<file path="config.mk">
export PLATFORM = asap7
export DESIGN_NAME = icache_direct
export DESIGN_NICKNAME = d
export VERILOG_FILES = /design/src/rtl/icache_direct.sv
export SDC_FILE = /design/constraint.sdc
export NUM_CORES = 1
export LEC_CHECK = 0
export BUFFER_PORTS_ARGS = -buffer_cell BUFx3_ASAP7_75t_R
export CAP_MARGIN = 0
export CORE_MARGIN = 1
export CORE_UTILIZATION = 55
export CORNER = TC
export CTS_BUF_LIST = BUFx4_ASAP7_75t_R
export DETAILED_ROUTE_END_ITERATION = 8
export PLACE_DENSITY = 0.71
export SLEW_MARGIN = 20
export SYNTH_ARGS = -nofsm -noshare
export SYNTH_HDL_FRONTEND = slang
export SYNTH_SLANG_ARGS = --single-unit
</file>
<file path="constraint.sdc">
# times in ps, capacitances in fF
create_clock -name CLK -period 1253 [get_ports CLK]
set_input_delay 250.6 -clock CLK [delete_from_list [all_inputs] [get_ports CLK]]
set_output_delay 250.6 -clock CLK [all_outputs]
set_load 5 [all_outputs]
</file>
<file path="src/rtl/icache_direct.sv">
// Direct-mapped, one-word-block instruction cache for the datapath fetch port.
// Hits are combinational; misses run a single blocking fill from memory and retry.
module icache_direct #(
  parameter int SETS    = 16,
  parameter int PC_BITS = 32
) (
  input  logic               CLK,
  input  logic               nRST,
  input  logic               imemREN,
  input  logic [PC_BITS-1:0] imemaddr,
  output logic               ihit,
  output logic [PC_BITS-1:0] imemload,
  output logic               iREN,
  output logic [PC_BITS-1:0] iaddr,
  input  logic               iwait,
  input  logic [PC_BITS-1:0] iload
);
  localparam int IDX_W = $clog2(SETS);
  localparam int TAG_W = PC_BITS - IDX_W - 2;

  typedef enum logic {IDLE = 1'b0, FILL = 1'b1} state_t;

  state_t                         state, state_n;
  logic [PC_BITS-3:0]             fill_word, fill_word_n;
  logic [SETS-1:0]                valid;
  logic [SETS-1:0][TAG_W-1:0]     tag_arr;
  logic [SETS-1:0][PC_BITS-1:0]   data_arr;

  logic [IDX_W-1:0] idx, fidx;
  logic [TAG_W-1:0] tag, ftag;
  logic             hit, fill_done;
  logic             unused_byte_ofs;

  assign idx       = imemaddr[IDX_W+1:2];
  assign tag       = imemaddr[PC_BITS-1:IDX_W+2];
  assign fidx      = fill_word[IDX_W-1:0];
  assign ftag      = fill_word[PC_BITS-3:IDX_W];
  assign hit       = imemREN & valid[idx] & (tag_arr[idx] == tag);
  assign fill_done = (state == FILL) & ~iwait;
  assign unused_byte_ofs = ^imemaddr[1:0];

  // Reset blocks the write so a fill completing on the reset edge is dropped.
  always_ff @(posedge CLK) begin
    if (nRST)           valid       <= '0;
    else if (fill_done) valid[fidx] <= 1'b1;
  end

  always_ff @(posedge CLK) begin
    if (!nRST && fill_done) begin
      data_arr[fidx] <= iload;
      tag_arr[fidx]  <= ftag;
    end
  end

  always_ff @(posedge CLK) begin
    if (nRST) begin
      state     <= IDLE;
      fill_word <= '0;
    end else begin
      state     <= state_n;
      fill_word <= fill_word_n;
    end
  end

  always_comb begin
    state_n     = state;
    fill_word_n = fill_word;
    ihit        = 1'b0;
    iREN        = 1'b0;
    iaddr       = '0;
    imemload    = data_arr[idx];
    case (state)
      IDLE: begin
        ihit = hit;
        if (imemREN && !hit) begin
          fill_word_n = imemaddr[PC_BITS-1:2];
          state_n     = FILL;
        end
      end
      FILL: begin
        // Fill address is latched, so the requester may wander without aborting.
        iREN  = 1'b1;
        iaddr = {fill_word, 2'b00};
        if (!iwait) state_n = IDLE;
      end
      default: state_n = IDLE;
    endcase
  end
endmodule

</file>
# --- After elaboration in Yosys (flattened, before gate mapping) ---
# Cells that the tools add are included.
# Widths: inputs -> output; s select.
classes:
  eq_ne: 1
  bitwise: 6
  reduce_logical: 6
  mux: 20
  magnitude_cmp: 3
ops:
  columns: ["cell", "n"]
  rows:
  - ["$bwmux 512", 1]
  - ["$bwmux 416", 1]
  - ["$bmux 32 s4", 1]
  - ["$demux 32 s4", 1]
  - ["$bmux 26 s4", 1]
  - ["$demux 26 s4", 1]
  - ["$mux 32", 3]
  - ["$mux 26", 2]
  - ["$eq 26x26->1", 1]
  - ["$or 16x16->16", 1]
  - ["$lt 4x5->1 const B", 2]
  - ["$mux 1", 6]
  - ["$bmux 1 s4", 1]
  - ["$demux 1 s4", 1]
  - ["$ge 4x1->1 const B", 1]
  - ["$and 1x1->1", 3]
  - ["$logic_and 1x1->1", 3]
  - ["$logic_not 1->1", 2]
  - ["$not 1->1", 2]
  - ["$pmux 1 s2", 1]
  - ["$reduce_and 2->1", 1]
word_totals:
  input_bits: 68
  reg_bits: 975
  elab_cells: 71
  output_inout_bits: 66

# --- Logic depth before layout (Yosys ltp) ---
# Gate-level depths: netlist (run 1).
logic_depth:
  ltp_word: 8
  depth_mapped: 13
  mapped_depth_nobuf: 9

# --- Least setup slack after synthesis (run 1) ---
# No wires, ideal clock.
synth_path:
  kind: "input-to-output"
  start: "input imemaddr[4]"
  end: "output ihit"
  slack_ps: 392.0
  t_arrival_ps: 610.4
  t_required_ps: 1002.4
  stages: 12
  n_path_buf: 3
  path_cell_list: "BUFx6f BUFx3 BUFx2 NAND2x1 OA211x2 OR3x1 NAND2x1 XNOR2x2 AND5x1 OA22x2 AND5x1 AND5x1"
synth_via:
  elab_chain_len: 5
  word_cells_on_any_way: 8
  classes_between: "eq/ne (1); mux (5); bitwise (2)"
synth_rtl:
  columns: ["item", "line", "rtl"]
  rows:
  - ["start: declaration", "10", "input logic [PC_BITS-1:0] imemaddr,"]
  - ["$bmux 26 s4 / $bmux 1 s4 (equally long branches)", "38", "assign hit = imemREN & valid[idx] & (tag_arr[idx] == tag);"]
  - ["$mux 26 (implied by the code) / $mux 1 (equally long branches)", "38", null]
  - ["$eq 26x26->1 / $and 1x1->1 (equally long branches)", "38", null]
  - ["$and 1x1->1 *", "38", null]
  - ["$mux 1 *", "72", "case (state)"]
  - ["end: declaration", "11", "output logic ihit,"]
# Every way passes the cells marked *; elsewhere a longest branch is shown, timed or not. The select of a mux whose other input is x is not followed.

# --- Worst setup path in the final report (run 1) ---
# Ends and elaborated chain as after synthesis.

==> metrics.md, run 1 <==
| Metric | Value |
|---|---|
| Status | `complete, but fails checks` |
| Failing checks | `max-slew violations` |
| Post-route clock period utilization | `83.5%` |
| Cell seen most often among critical-path stages | `AND5x1` |
| Die area | `1410 um2` |
| Sinks on Clock Net | `~980` |
| IO Port Bufs | `around 130` |
| Largest net degree at the start of global routing | `roughly 150` |
| Flops & latches, synth | `~980` |
| CTS tree | `built` |
| TNS Setup | `0 ps` |
| Hold buffer count at cts | `0` |
| Worst EP arrival | `~800 ps` |
| Minimum clock period | `approximately 1000 ps` |
| Slew @ Worst Pin | `roughly 340 ps` |
| Critical path launch point type | `input pin` |
| Vias in the first global route | `roughly 43000` |
| Latest clock arrival within the worst-skew pair | `131 ps` |
| Avg Inst Size Synth | `0.126 um2` |
| Total leakage power | `646 nW` |
| Hold Crit Start | `tag_arr[352]` |
| Worst-path clk slew | `17 ps` |
| Max-slew violations | `31` |
| RD Place Congestion | `about 0.58` |
| TritonCTS Buffers | `174` |
| Mapped Cells | `~5500` |
| Worst path top cell family by delay | `buffers and inverters` |
| Yosys warns | `1` |
| Htree depth | `4` |
| Worst slew margin | `-7.16%` |
| Internal reg-to-reg setup slack | `~650 ps` |
| M4 routed WL | `~2200 um` |
| Worst r2r src | `state` |
| Cell Chain, Critical Path | `BUFx4 > INVx3 > OA211x2 > NOR2x1 > XNOR2x2 > AND5x1 > OA22x2 > AND5x1 > AND5x1 > BUFx3` |
| Drt wl/cell | `approximately 2.9 um` |
| Post-synthesis sequential area ratio | `between 40% and 50%` |
| Post-route ant nets | `0` |
| Routed length on M3 | `around 8000 um` |
| Initial core utilization | `between 50% and 60%` |
| Post-DP HPWL | `9250 um` |
| Top-level I/O count | `between 100 and 150` |
| Sequential Area | `between 200 and 300 um2` |
| # resized after CTS | `0` |
| Vias per cell | `between 8 and 9` |
| PwrDens | `around 3500 nW/um2` |
| Post-CTS Setup Bufs | `0` |
| Filler Cells Inserted | `6662` |
| Total gr overflow | `0` |
| WL final | `16900 um` |
| Share of cells above drive strength 1 | `27.6%` |
| Global-route usage over all layers | `14.1%` |
| Hold Path End | `tag_arr[352]` |
| Nets | `5432` |
| Clock Skew | `between 10 and 15 ps` |
| RSZ-0062 raised after global routing | `false` |
| Area of the core | `between 1000 and 1500 um2` |
| Worst vdd ir | `roughly 0.0011 V` |
| Initial drt markers | `1067` |
| DRC errors left | `0` |
| Pwr Total | `between 0.002 and 0.0025 W` |
| CP required | `roughly 1000 ps` |
| Clock Tree Root | `BUFx4` |
| Die Ht | `between 30 and 40 um` |
| Biggest cell delay along the critical path | `slightly above 100 ps` |
| WL M2 | `approximately 6200 um` |
| Post-synth cell types | `36` |
| WHS Path Cells | `1` |
| Routed vias | `49349` |
| Row Count | `about 130` |
| Area of the multi-input gates | `353 um2` |
| Reg2Reg Depth | `7` |
| Max Buffers Root-to-Sink | `3` |
| Kind of critical path | `in2out` |
| Synthesized cell area | `between 600 and 700 um2` |
| Worst-path cell with the longest stage delay | `OA211x2` |
| CP Buf/Inv Count | `3` |
| Final Hold Viols | `0` |
| Layout area overhead | `2.58%` |
| Highest Clock Rate | `~960 MHz` |
| R2r endpoint | `data_arr[87]` |
| First-pass GRT wire length | `about 25000 um` |
| Die Wd | `~38 um` |
| HP Class | `reg2reg` |
| Worst Path Max Fanout | `just under 60` |
| Crit. End Element | `output port` |
| Final Setup Violations | `0` |
| DRT Pass-1 Iters | `4` |
| Ant. Diodes | `0` |
| Max-cap viol count | `0` |
flip-flops by register name, summed over array words and instances, names as in the netlist:
| name | count |
|---|---|
| data_arr | 512 |
| tag_arr | 416 |
| fill_word | 30 |
| valid | 16 |
| state | 1 |
worst max-delay path by stage:
stage	to	slack (ps)	cells after the start	from
2_1_floorplan	ihit	392	12	imemaddr[4]
3_3_place_gp	ihit	222	11	imemaddr[4]
3_5_place_dp	ihit	222	11	imemaddr[4]
4_1_cts	ihit	223	11	imemaddr[4]
5_1_grt	ihit	192	10	imemaddr[4]
6_report	ihit	206	10	imemaddr[4]
per-stage QoR:
step	hold WS [ps]	std cells	util (%)	setup slack [ps]	instance area, um2
2_1_floorplan	50.0	5527	-	392	695
3_3_place_gp	51.2	5511	54.4	222	683
3_5_place_dp	51.8	5511	54.4	222	683
4_1_cts	51.8	5805	56.7	223	712
5_1_grt	52.6	5810	56.8	192	713
6_report	51.5	5810	56.8	206	713
worst register-to-register path: stages, from the launching register on:
cell      delay, ps
DFFHQNx2         58
OR3x1            31
INVx1            19
AND3x1           22
BUFx10           44
NAND2x1         266
BUFx3            93
AO21x1           55
synth_stat cells:
cell / number / area share, %
DFFHQNx1: 975 / 41
AO21x1: 744 / 9.4
NAND2x1: 505 / 6.4
BUFx2: 504 / 5.3
INVx1: 408 / 2.6
NOR2x1: 402 / 5.1
OA211x2: 385 / 6.5
AND2x2: 365 / 4.6
AND3x1: 329 / 4.1
AOI21x1: 310 / 5.2
OA21x2: 164 / 2.4
OR3x1: 128 / 1.6
AO211x2: 44 / 1.5
AND4x1: 42 / 0.62
AO22x1: 37 / 0.70
OAI21x1: 28 / 0.47
BUFx3: 24 / 0.30
OR2x2: 19 / 0.24
OR4x1: 15 / 0.22
NAND3x1: 14 / 0.32
AND5x1: 13 / 0.22
XNOR2x2: 12 / 0.28
AO33x2: 9 / 0.19
AOI22x1: 8 / 0.17
NOR3x1: 8 / 0.18
OA33x2: 8 / 0.17
BUFx4f: 7 / 0.12
BUFx6f: 5 / 0.10
AO32x1: 4 / 0.067
AND5x2: 3 / 0.13
AOI211x1: 2 / 0.050
INVx2: 1 / 0.0084
OA22x2: 1 / 0.021
OA31x2: 1 / 0.031
OR5x1: 1 / 0.017
TIELOx1: 1 / 0.0063
routing by layer:
| layer | share of wire, % | up-vias | GRT usage [%] |
|---|---|---|---|
| M2 | 37 | 27211 | 34.2 |
| M5 | 2.7 | 4 | 2.87 |
| M4 | 13 | 412 | 3.84 |
| M7 | 0 | - | 0 |
| M1 | - | 18344 | - |
| M3 | 47 | 3378 | 28.1 |
| M6 | 0.071 | 0 | 0 |
cell type report:
type                    count  share of cell area, %
clock buffers             265                   3.79
clock inverters            29                  0.286
inverters                 409                   2.52
multi-input cells        3601                   49.5
flip-flops and latches    975                   39.9
well taps                 328                   1.34
tie cells                   2                 0.0123
repair buffers            201                   2.73
report_power, final:
group | leakage, nW | total (W) | switching (W) | internal, W
clock network | 33.7 | 0.000726 | 0.000345 | 0.000380
logic | 396 | 0.000468 | 0.000223 | 0.000245
registers | 216 | 0.00129 | 0.000103 | 0.00119
total | 646 | 0.00248 | 0.000671 | 0.00181
placed cells by master (no fill, tap or decap), types with 17 or more instances in the layout:
master	instances
DFFHQNx1	974
AO21x1	744
NAND2x1	505
INVx1	405
NOR2x1	402
OA211x2	385
AND2x2	365
AND3x1	329
AOI21x1	310
BUFx4	266
BUFx3	177
OA21x2	164
OR3x1	128
AO211x2	44
AND4x1	42
AO22x1	37
OAI21x1	28
OR2x2	19
BUFx6f	18
INVx2	17
logic make-up (layout without fill, tap and decap cells):
logic type	count (synthesis)	count (layout)	share of synthesized area, %
flip-flops	975	975	40.9
XOR/XNOR	12	12	0.277
other	1	2	0.00629
AO/OA/AOI/OAI	1745	1745	26.8
buffers and inverters	949	904	8.38
AND/OR/NAND/NOR	1844	1844	23.7
(Power assumes the default switching activity.)
==> inputs of run 2 (changes only) <==
Settings changed: ABC_AREA set to 1.
Clock period 1253 ps to 1030 ps, I/O delays scaled along.
==> metrics.md, run 2 <==
| Metric | Value |
|---|---|
| Status | `complete, but fails checks` |
| Failing checks | `max-slew violations` |
| Commonest non-fill, non-tap cell in the layout | `AO21x1` |
| Worst EP arrival | `714 ps (-82 ps)` |
| Most flops, register | `data_arr` |
| Top-level I/O count | `134 (unchanged)` |
| Critical path launch point type | `input pin` |
| Post-layout util | `56.6% (-0.11 points)` |
| WL final | `16100 um (-4.7%)` |
| Die area | `1420 um2 (+0.94%)` |
| # resized after CTS | `0 (unchanged)` |
| Drt wl/cell | `2.72 um (-6.5%)` |
| Die Wd | `37.7 um (+0.47%)` |
| DRC errors left | `0 (unchanged)` |
| CP startpoint | `imemaddr[2]` |
| TNS Setup | `0 ps (unchanged)` |
| Latest clock arrival within the worst-skew pair | `131 ps (about the same)` |
| TritonCTS Buffers | `170 (-2.3%)` |
| Main synth FF type | `DFFHQNx1` |
| Post-synth cell types | `36 (unchanged)` |
| Synth area leaders | `DFFHQNx1, AO21x1, NOR2x1` |
| Max Buffers Root-to-Sink | `3 (unchanged)` |
| Cell Chain, Critical Path | `BUFx12 > BUFx24 > AND2x2 > INVx1 > AOI21x1 > AOI21x1 > NAND2x1 > NAND3x1 > AND4x1 > NAND2x1 > NOR2x1 > NAND3x1 > NOR3x1 > BUFx3` |
| Die Ht | `37.7 um (+0.47%)` |
| Vias in the first global route | `42352 (-1.3%)` |
| Clock Tree Root | `BUFx4` |
| CP Buf/Inv Count | `4 (+1)` |
| Yosys top cell area share | `40.5% (-0.40 points)` |
| Main combinational cell family by area after synthesis | `compound AO/OA/AOI/OAI gates` |
| Most frequent cells in the layout | `AO21x1, NOR2x1, DFFHQNx1` |
| Initial core utilization | `55.2% (-0.12 points)` |
| Avg Inst Size Synth | `0.126 um2 (about the same)` |
| Share of cells above drive strength 1 | `12.0% (-16 points)` |
| Highest Clock Rate | `approximately 1100 MHz` |
| Simple-gate share of the synthesized area | `21.9% (-1.8 points)` |
| Total leakage power | `600 nW (-7.1%)` |
| Post-synthesis sequential area ratio | `40.5% (-0.40 points)` |
| Post-CTS Setup Bufs | `0 (unchanged)` |
| RSZ-0062 raised after global routing | `false` |
| Nets | `5545 (+2.1%)` |
| Clock Skew | `11.1 ps (-0.564 ps)` |
| Crit. End Element | `output port` |
| Hold buffer count at cts | `0 (unchanged)` |
| Number of flip-flops in the largest register | `512 (unchanged)` |
| Mapped Cells | `5583 (+1.0%)` |
| Post-route clock period utilization | `89.3%` |
| Row Count | `132 (+0.76%)` |
| Vias per cell | `8.14 (-4.1%)` |
| Kind of critical path | `in2out` |
| DRT Pass-1 Iters | `6 (+2)` |
| CTS tree | `built` |
| PwrDens | `3950 nW/um2 (+14%)` |
| Initial drt markers | `916 (-14%)` |
| Adder-cell share of the synthesized area | `0% (unchanged)` |
| Htree depth | `4 (unchanged)` |
| Sinks on Clock Net | `975 (unchanged)` |
| Worst path top cell family by delay | `simple AND/OR/NAND/NOR gates` |
| Setup WS pre-CTS | `160 ps (-62.2 ps)` |
| Biggest cell delay along the critical path | `76 ps (-26 ps)` |
| Hold Crit Start | `valid[13]` |
| Global-route usage over all layers | `13.3% (-0.82 points)` |
| Post-DP HPWL | `8880 um (-4.1%)` |
| IO Port Bufs | `129 (unchanged)` |
| Final Hold Viols | `0 (unchanged)` |
| Post-synthesis xor/xnor area fraction | `0.0934% (-0.18 points)` |
| Flops & latches, synth | `975 (unchanged)` |
| Most frequent cell after synthesis | `AO21x1` |
| Post-synth top area cell | `DFFHQNx1` |
| Worst-path cell with the longest stage delay | `AND2x2` |
| Ant. Diodes | `0 (unchanged)` |
| Post-synth ARST share | `0% (unchanged)` |
| Area of the core | `1270 um2 (+1.2%)` |
| Final Setup Violations | `0 (unchanged)` |
| Biggest regs | `data_arr (512), tag_arr (416), fill_word (30)` |
| Slew @ Worst Pin | `325 ps (-17.8 ps)` |
| Worst slew margin | `-1.61% (+5.6 points)` |
| Synth cell count leaders | `AO21x1, NOR2x1, DFFHQNx1` |
| Worst Path Max Fanout | `105 (+81%)` |
| Setup ws final | `110 ps (-96.5 ps)` |
| Max-cap viol count | `0 (unchanged)` |
| RD Place Congestion | `0.566 (-3.0%)` |
| Yosys warns | `1 (unchanged)` |
| CP required | `824 ps (-178 ps)` |
| Largest net degree at the start of global routing | `112 (-24%)` |
| Synthesized cell area | `702 um2 (+1.0%)` |
| Post-route ant nets | `0 (unchanged)` |
| Worst vdd ir | `0.00115 V (+8.6%)` |
| Compound-cell area share of the yosys netlist | `29.3% (+2.5 points)` |
| Layout area overhead | `2.60% (about the same)` |
| Minimum clock period | `920 ps` |
| Max-slew violations | `18 (-42%)` |
| Total gr overflow | `0 (unchanged)` |
| HP Class | `reg2reg` |
| Worst r2r src | `state` |
| Routed vias | `48191 (-2.3%)` |
| First-pass GRT wire length | `24100 um (-2.8%)` |
| Worst-path clk slew | `19 ps (about the same)` |
## run 2: cell types whose count changed after synthesis, sizes merged, moves of 48 or more
cell,delta
OA21,-153
AO21,+558
AOI21,+155
AND3,-171
NOR2,+653
AND2,-251
NAND2,-281
BUF,-48
INV,-75
OAI21,+240
OA211,-385
## run 2: final timing paths
kind / endpoint / slack, ps / cells past startpoint
hold / removal: valid[13] / 52 / 1
setup reg to reg: data_arr[492] / 430 / 6
hold reg to reg: valid[13] / 52 / 1
setup / recovery: ihit / 110 / 14
## run 2: kinds of logic (layout without fill, tap and decap cells)
logic type	Yosys count	after routing
AOI/OAI and AO/OA	2086	2086
and+or+nand+nor	1691	1691
DFF	975	975
buffers and inverters	826	828
xor gates and xnor gates	4	4
other	1	2
## run 2: per-stage QoR
stage	area (um2)	hold slack (ps)	cells	power (W)
final	721	52.3	5917	0.00285
after global placement	690	51.1	5628	0.00203
after detailed placement	691	51.8	5629	0.00204
after global routing	721	53.3	5917	0.00293
after CTS	718	51.8	5910	0.00285
after floorplan	702	49.9	5584	0.00198
## run 2: worst reg2reg max path: stages, from the launching register on
cell and delay [ps]:
DFFHQNx2 134, OR3x1 62, INVx3 45, AND4x1 153
BUFx10 67, NOR2x1 100, AO21x1 28
## run 2: where the power goes
| part | switching [W] | internal [W] |
|---|---|---|
| clock network | 0.000413 | 0.000432 |
| registers | 0.000110 | 0.00137 |
| logic | 0.000267 | 0.000261 |
## run 2: area by class of cell
class                           instances  area (um2)
Fill cell                            6760         551
Multi-Input combinational cell       3781         360
Sequential cell                       975         284
Clock buffer                          247        25.2
Timing Repair Buffer                  213        23.8
Inverter                              334        15.3
Tap cell                              331        9.65
Clock inverter                         34        2.23
Tie cell                                2      0.0875
## run 2: per-layer routing
metal  GRT usage, %  routed length (um)
M3             25.7                7370
M6                0                   0
M2             33.4                6380
M5             2.59                 374
M4             3.51                1960
M7                0                   0
==> inputs of run 3 (changes only) <==
Clock period 1030 ps to 855 ps, I/O delays scaled along.
==> metrics.md, run 3 (same netlist as run 2, synthesis figures left out) <==
| Metric | Value |
|---|---|
| Sinks on Clock Net | `975 (unchanged)` |
| Latest clock arrival within the worst-skew pair | `131 ps (about the same)` |
| Clock Skew | `13.1 ps (+1.98 ps)` |
| Htree depth | `4 (unchanged)` |
| Die Wd | `37.7 um (unchanged)` |
| First-pass GRT wire length | `24000 um (-0.32%)` |
| Share of cells above drive strength 1 | `12.2% (+0.17 points)` |
| Number of flip-flops in the largest register | `512 (unchanged)` |
| PwrDens | `4770 nW/um2 (+21%)` |
| WL M2 | `6390 um (+0.17%)` |
| WHS Path Cells | `1 (unchanged)` |
| Post-CTS Setup Bufs | `0 (unchanged)` |
| Crit. End Element | `output port` |
| Worst Path Max Fanout | `111 (+5.7%)` |
| Sequential Area | `284 um2 (unchanged)` |
| HP Class | `reg2reg` |
| Final Setup Violations | `0 (unchanged)` |
| Routed vias | `47932 (-0.54%)` |
| Post-DP HPWL | `9030 um (+1.7%)` |
| RD Place Congestion | `0.559 (-1.3%)` |
| Most flops, register | `data_arr` |
| Hold buffer count at cts | `0 (unchanged)` |
| Total gr overflow | `0 (unchanged)` |
| Area of the multi-input gates | `360 um2 (unchanged)` |
| Max Buffers Root-to-Sink | `3 (unchanged)` |
| Layout area overhead | `2.79%` |
| Die area | `1420 um2 (unchanged)` |
| Minimum clock period | `between 700 and 800 ps` |
| Largest net degree at the start of global routing | `133 (+19%)` |
| Biggest regs | `data_arr (512), tag_arr (416), fill_word (30)` |
| Max-cap viol count | `0 (unchanged)` |
| Critical path launch point type | `input pin` |
| Top-level I/O count | `134 (unchanged)` |
| Highest Clock Rate | `1270 MHz` |
| Kind of critical path | `in2out` |
| Drt wl/cell | `2.71 um (-0.26%)` |
| Vias per cell | `8.09 (-0.72%)` |
| Max-slew violations | `55 (+37)` |
| CTS tree | `built` |
| Clock Tree Root | `BUFx4` |
| Vias in the first global route | `42026 (-0.77%)` |
| # resized after CTS | `0 (unchanged)` |
| Row Count | `132 (unchanged)` |
| Slew @ Worst Pin | `366 ps (+40.8 ps)` |
| RSZ-0062 raised after global routing | `false` |
| Worst EP arrival | `618 ps (-96 ps)` |
| Commonest non-fill, non-tap cell in the layout | `AO21x1` |
| Failing checks | `max-slew violations` |
| Post-route ant nets | `0 (unchanged)` |
| DRT Pass-1 Iters | `4 (-2)` |
| Reg2Reg Depth | `7 (+1)` |
| Ant. Diodes | `0 (unchanged)` |
| Nets | `5560 (+0.27%)` |
| Post-route clock period utilization | `~92%` |
| Routed length on M3 | `7430 um (+0.91%)` |
| TNS Setup | `0 ps (unchanged)` |
| TritonCTS Buffers | `171 (+0.59%)` |
| Global-route usage over all layers | `13.3% (-0.037 points)` |
| Worst vdd ir | `0.00139 V (+22%)` |
| Area of the core | `1270 um2 (unchanged)` |
| WL final | `16100 um (about the same)` |
| Die Ht | `37.7 um (unchanged)` |
| IO Port Bufs | `129 (unchanged)` |
| Initial core utilization | `55.2% (unchanged)` |
| Total leakage power | `602 nW (+0.44%)` |
| Most frequent cells in the layout | `AO21x1, NOR2x1, DFFHQNx1` |
| CP required | `684 ps (-140 ps)` |
| Pwr Total | `0.00344 W (+21%)` |
| DRC errors left | `0 (unchanged)` |
| Initial drt markers | `981 (+7.1%)` |
| Worst slew margin | `-14.4% (-13 points)` |
| Worst-path clk slew | `19 ps (about the same)` |
| Final Hold Viols | `0 (unchanged)` |
| Status | `complete, but fails checks` |
| Filler Cells Inserted | `6736 (-0.36%)` |
| M4 routed WL | `1960 um (-0.10%)` |
[run 3: cell count changes in the layout (fill, tap and decap cells not counted), sizes merged]
| cell | previous run | this run |
|---|---|---|
| INV | 367 | 352 |
| BUF | 460 | 486 |
[run 3: report_power, final]
group	switching, W	internal [W]	leakage (nW)
clock network	0.000491	0.000541	32.2
logic	0.000322	0.000312	357
registers	0.000133	0.00165	213
total	0.000946	0.00250	602
[run 3: worst paths after layout]
path	startpoint	endpoint	slack, ps
worst max-delay path	imemaddr[2]	ihit	66
worst min-delay path	valid[12]	valid[12]	51
worst max register to register	state	tag_arr[194]	271
worst min register to register	valid[12]	valid[12]	51
[run 3: layer usage]
metal / GRT usage (%) / share of wire, % / vias up
M7: 0 / 0 / -
M1: - / - / 18299
M3: 25.7 / 46 / 3078
M2: 34.0 / 40 / 26248
M5: 2.12 / 1.8 / 0
M4: 3.15 / 12 / 307
M6: 0 / 0 / 0
[run 3: through the flow]
| step | instance area (um2) | cells | util (%) | worst slack (ps) | hold WS (ps) |
|---|---|---|---|---|---|
| after floorplan | 702 | 5584 | - | 228 | 49.9 |
| after global placement | 692 | 5644 | 54.4 | 114 | 51.1 |
| after detailed placement | 692 | 5644 | 54.4 | 113 | 51.6 |
| after CTS | 720 | 5922 | 56.6 | 113 | 49.2 |
| after global routing | 722 | 5928 | 56.8 | 64.6 | 44.3 |
| final | 722 | 5928 | 56.8 | 66.1 | 51.5 |
[run 3: layout make-up]
type | instances | share of cell area, %
Clock buffer | 259 | 3.66
Sequential cell | 975 | 39.4
Multi-Input combinational cell | 3781 | 49.9
Tap cell | 331 | 1.34
Inverter | 334 | 2.12
Timing Repair Buffer | 227 | 3.44
Tie cell | 2 | 0.0121
Clock inverter | 19 | 0.182
[run 3: critical path, stage by stage]
cell and delay, ps:
BUFx12 25, CKINVDCx16 48, OA21x2 58, NAND2x1 11, NAND2x1 18, INVx1 13
NOR2x1 16, OR3x1 27, AND4x1 37, AND2x2 25, NAND3x1 14, NOR3x1 18
BUFx3 29
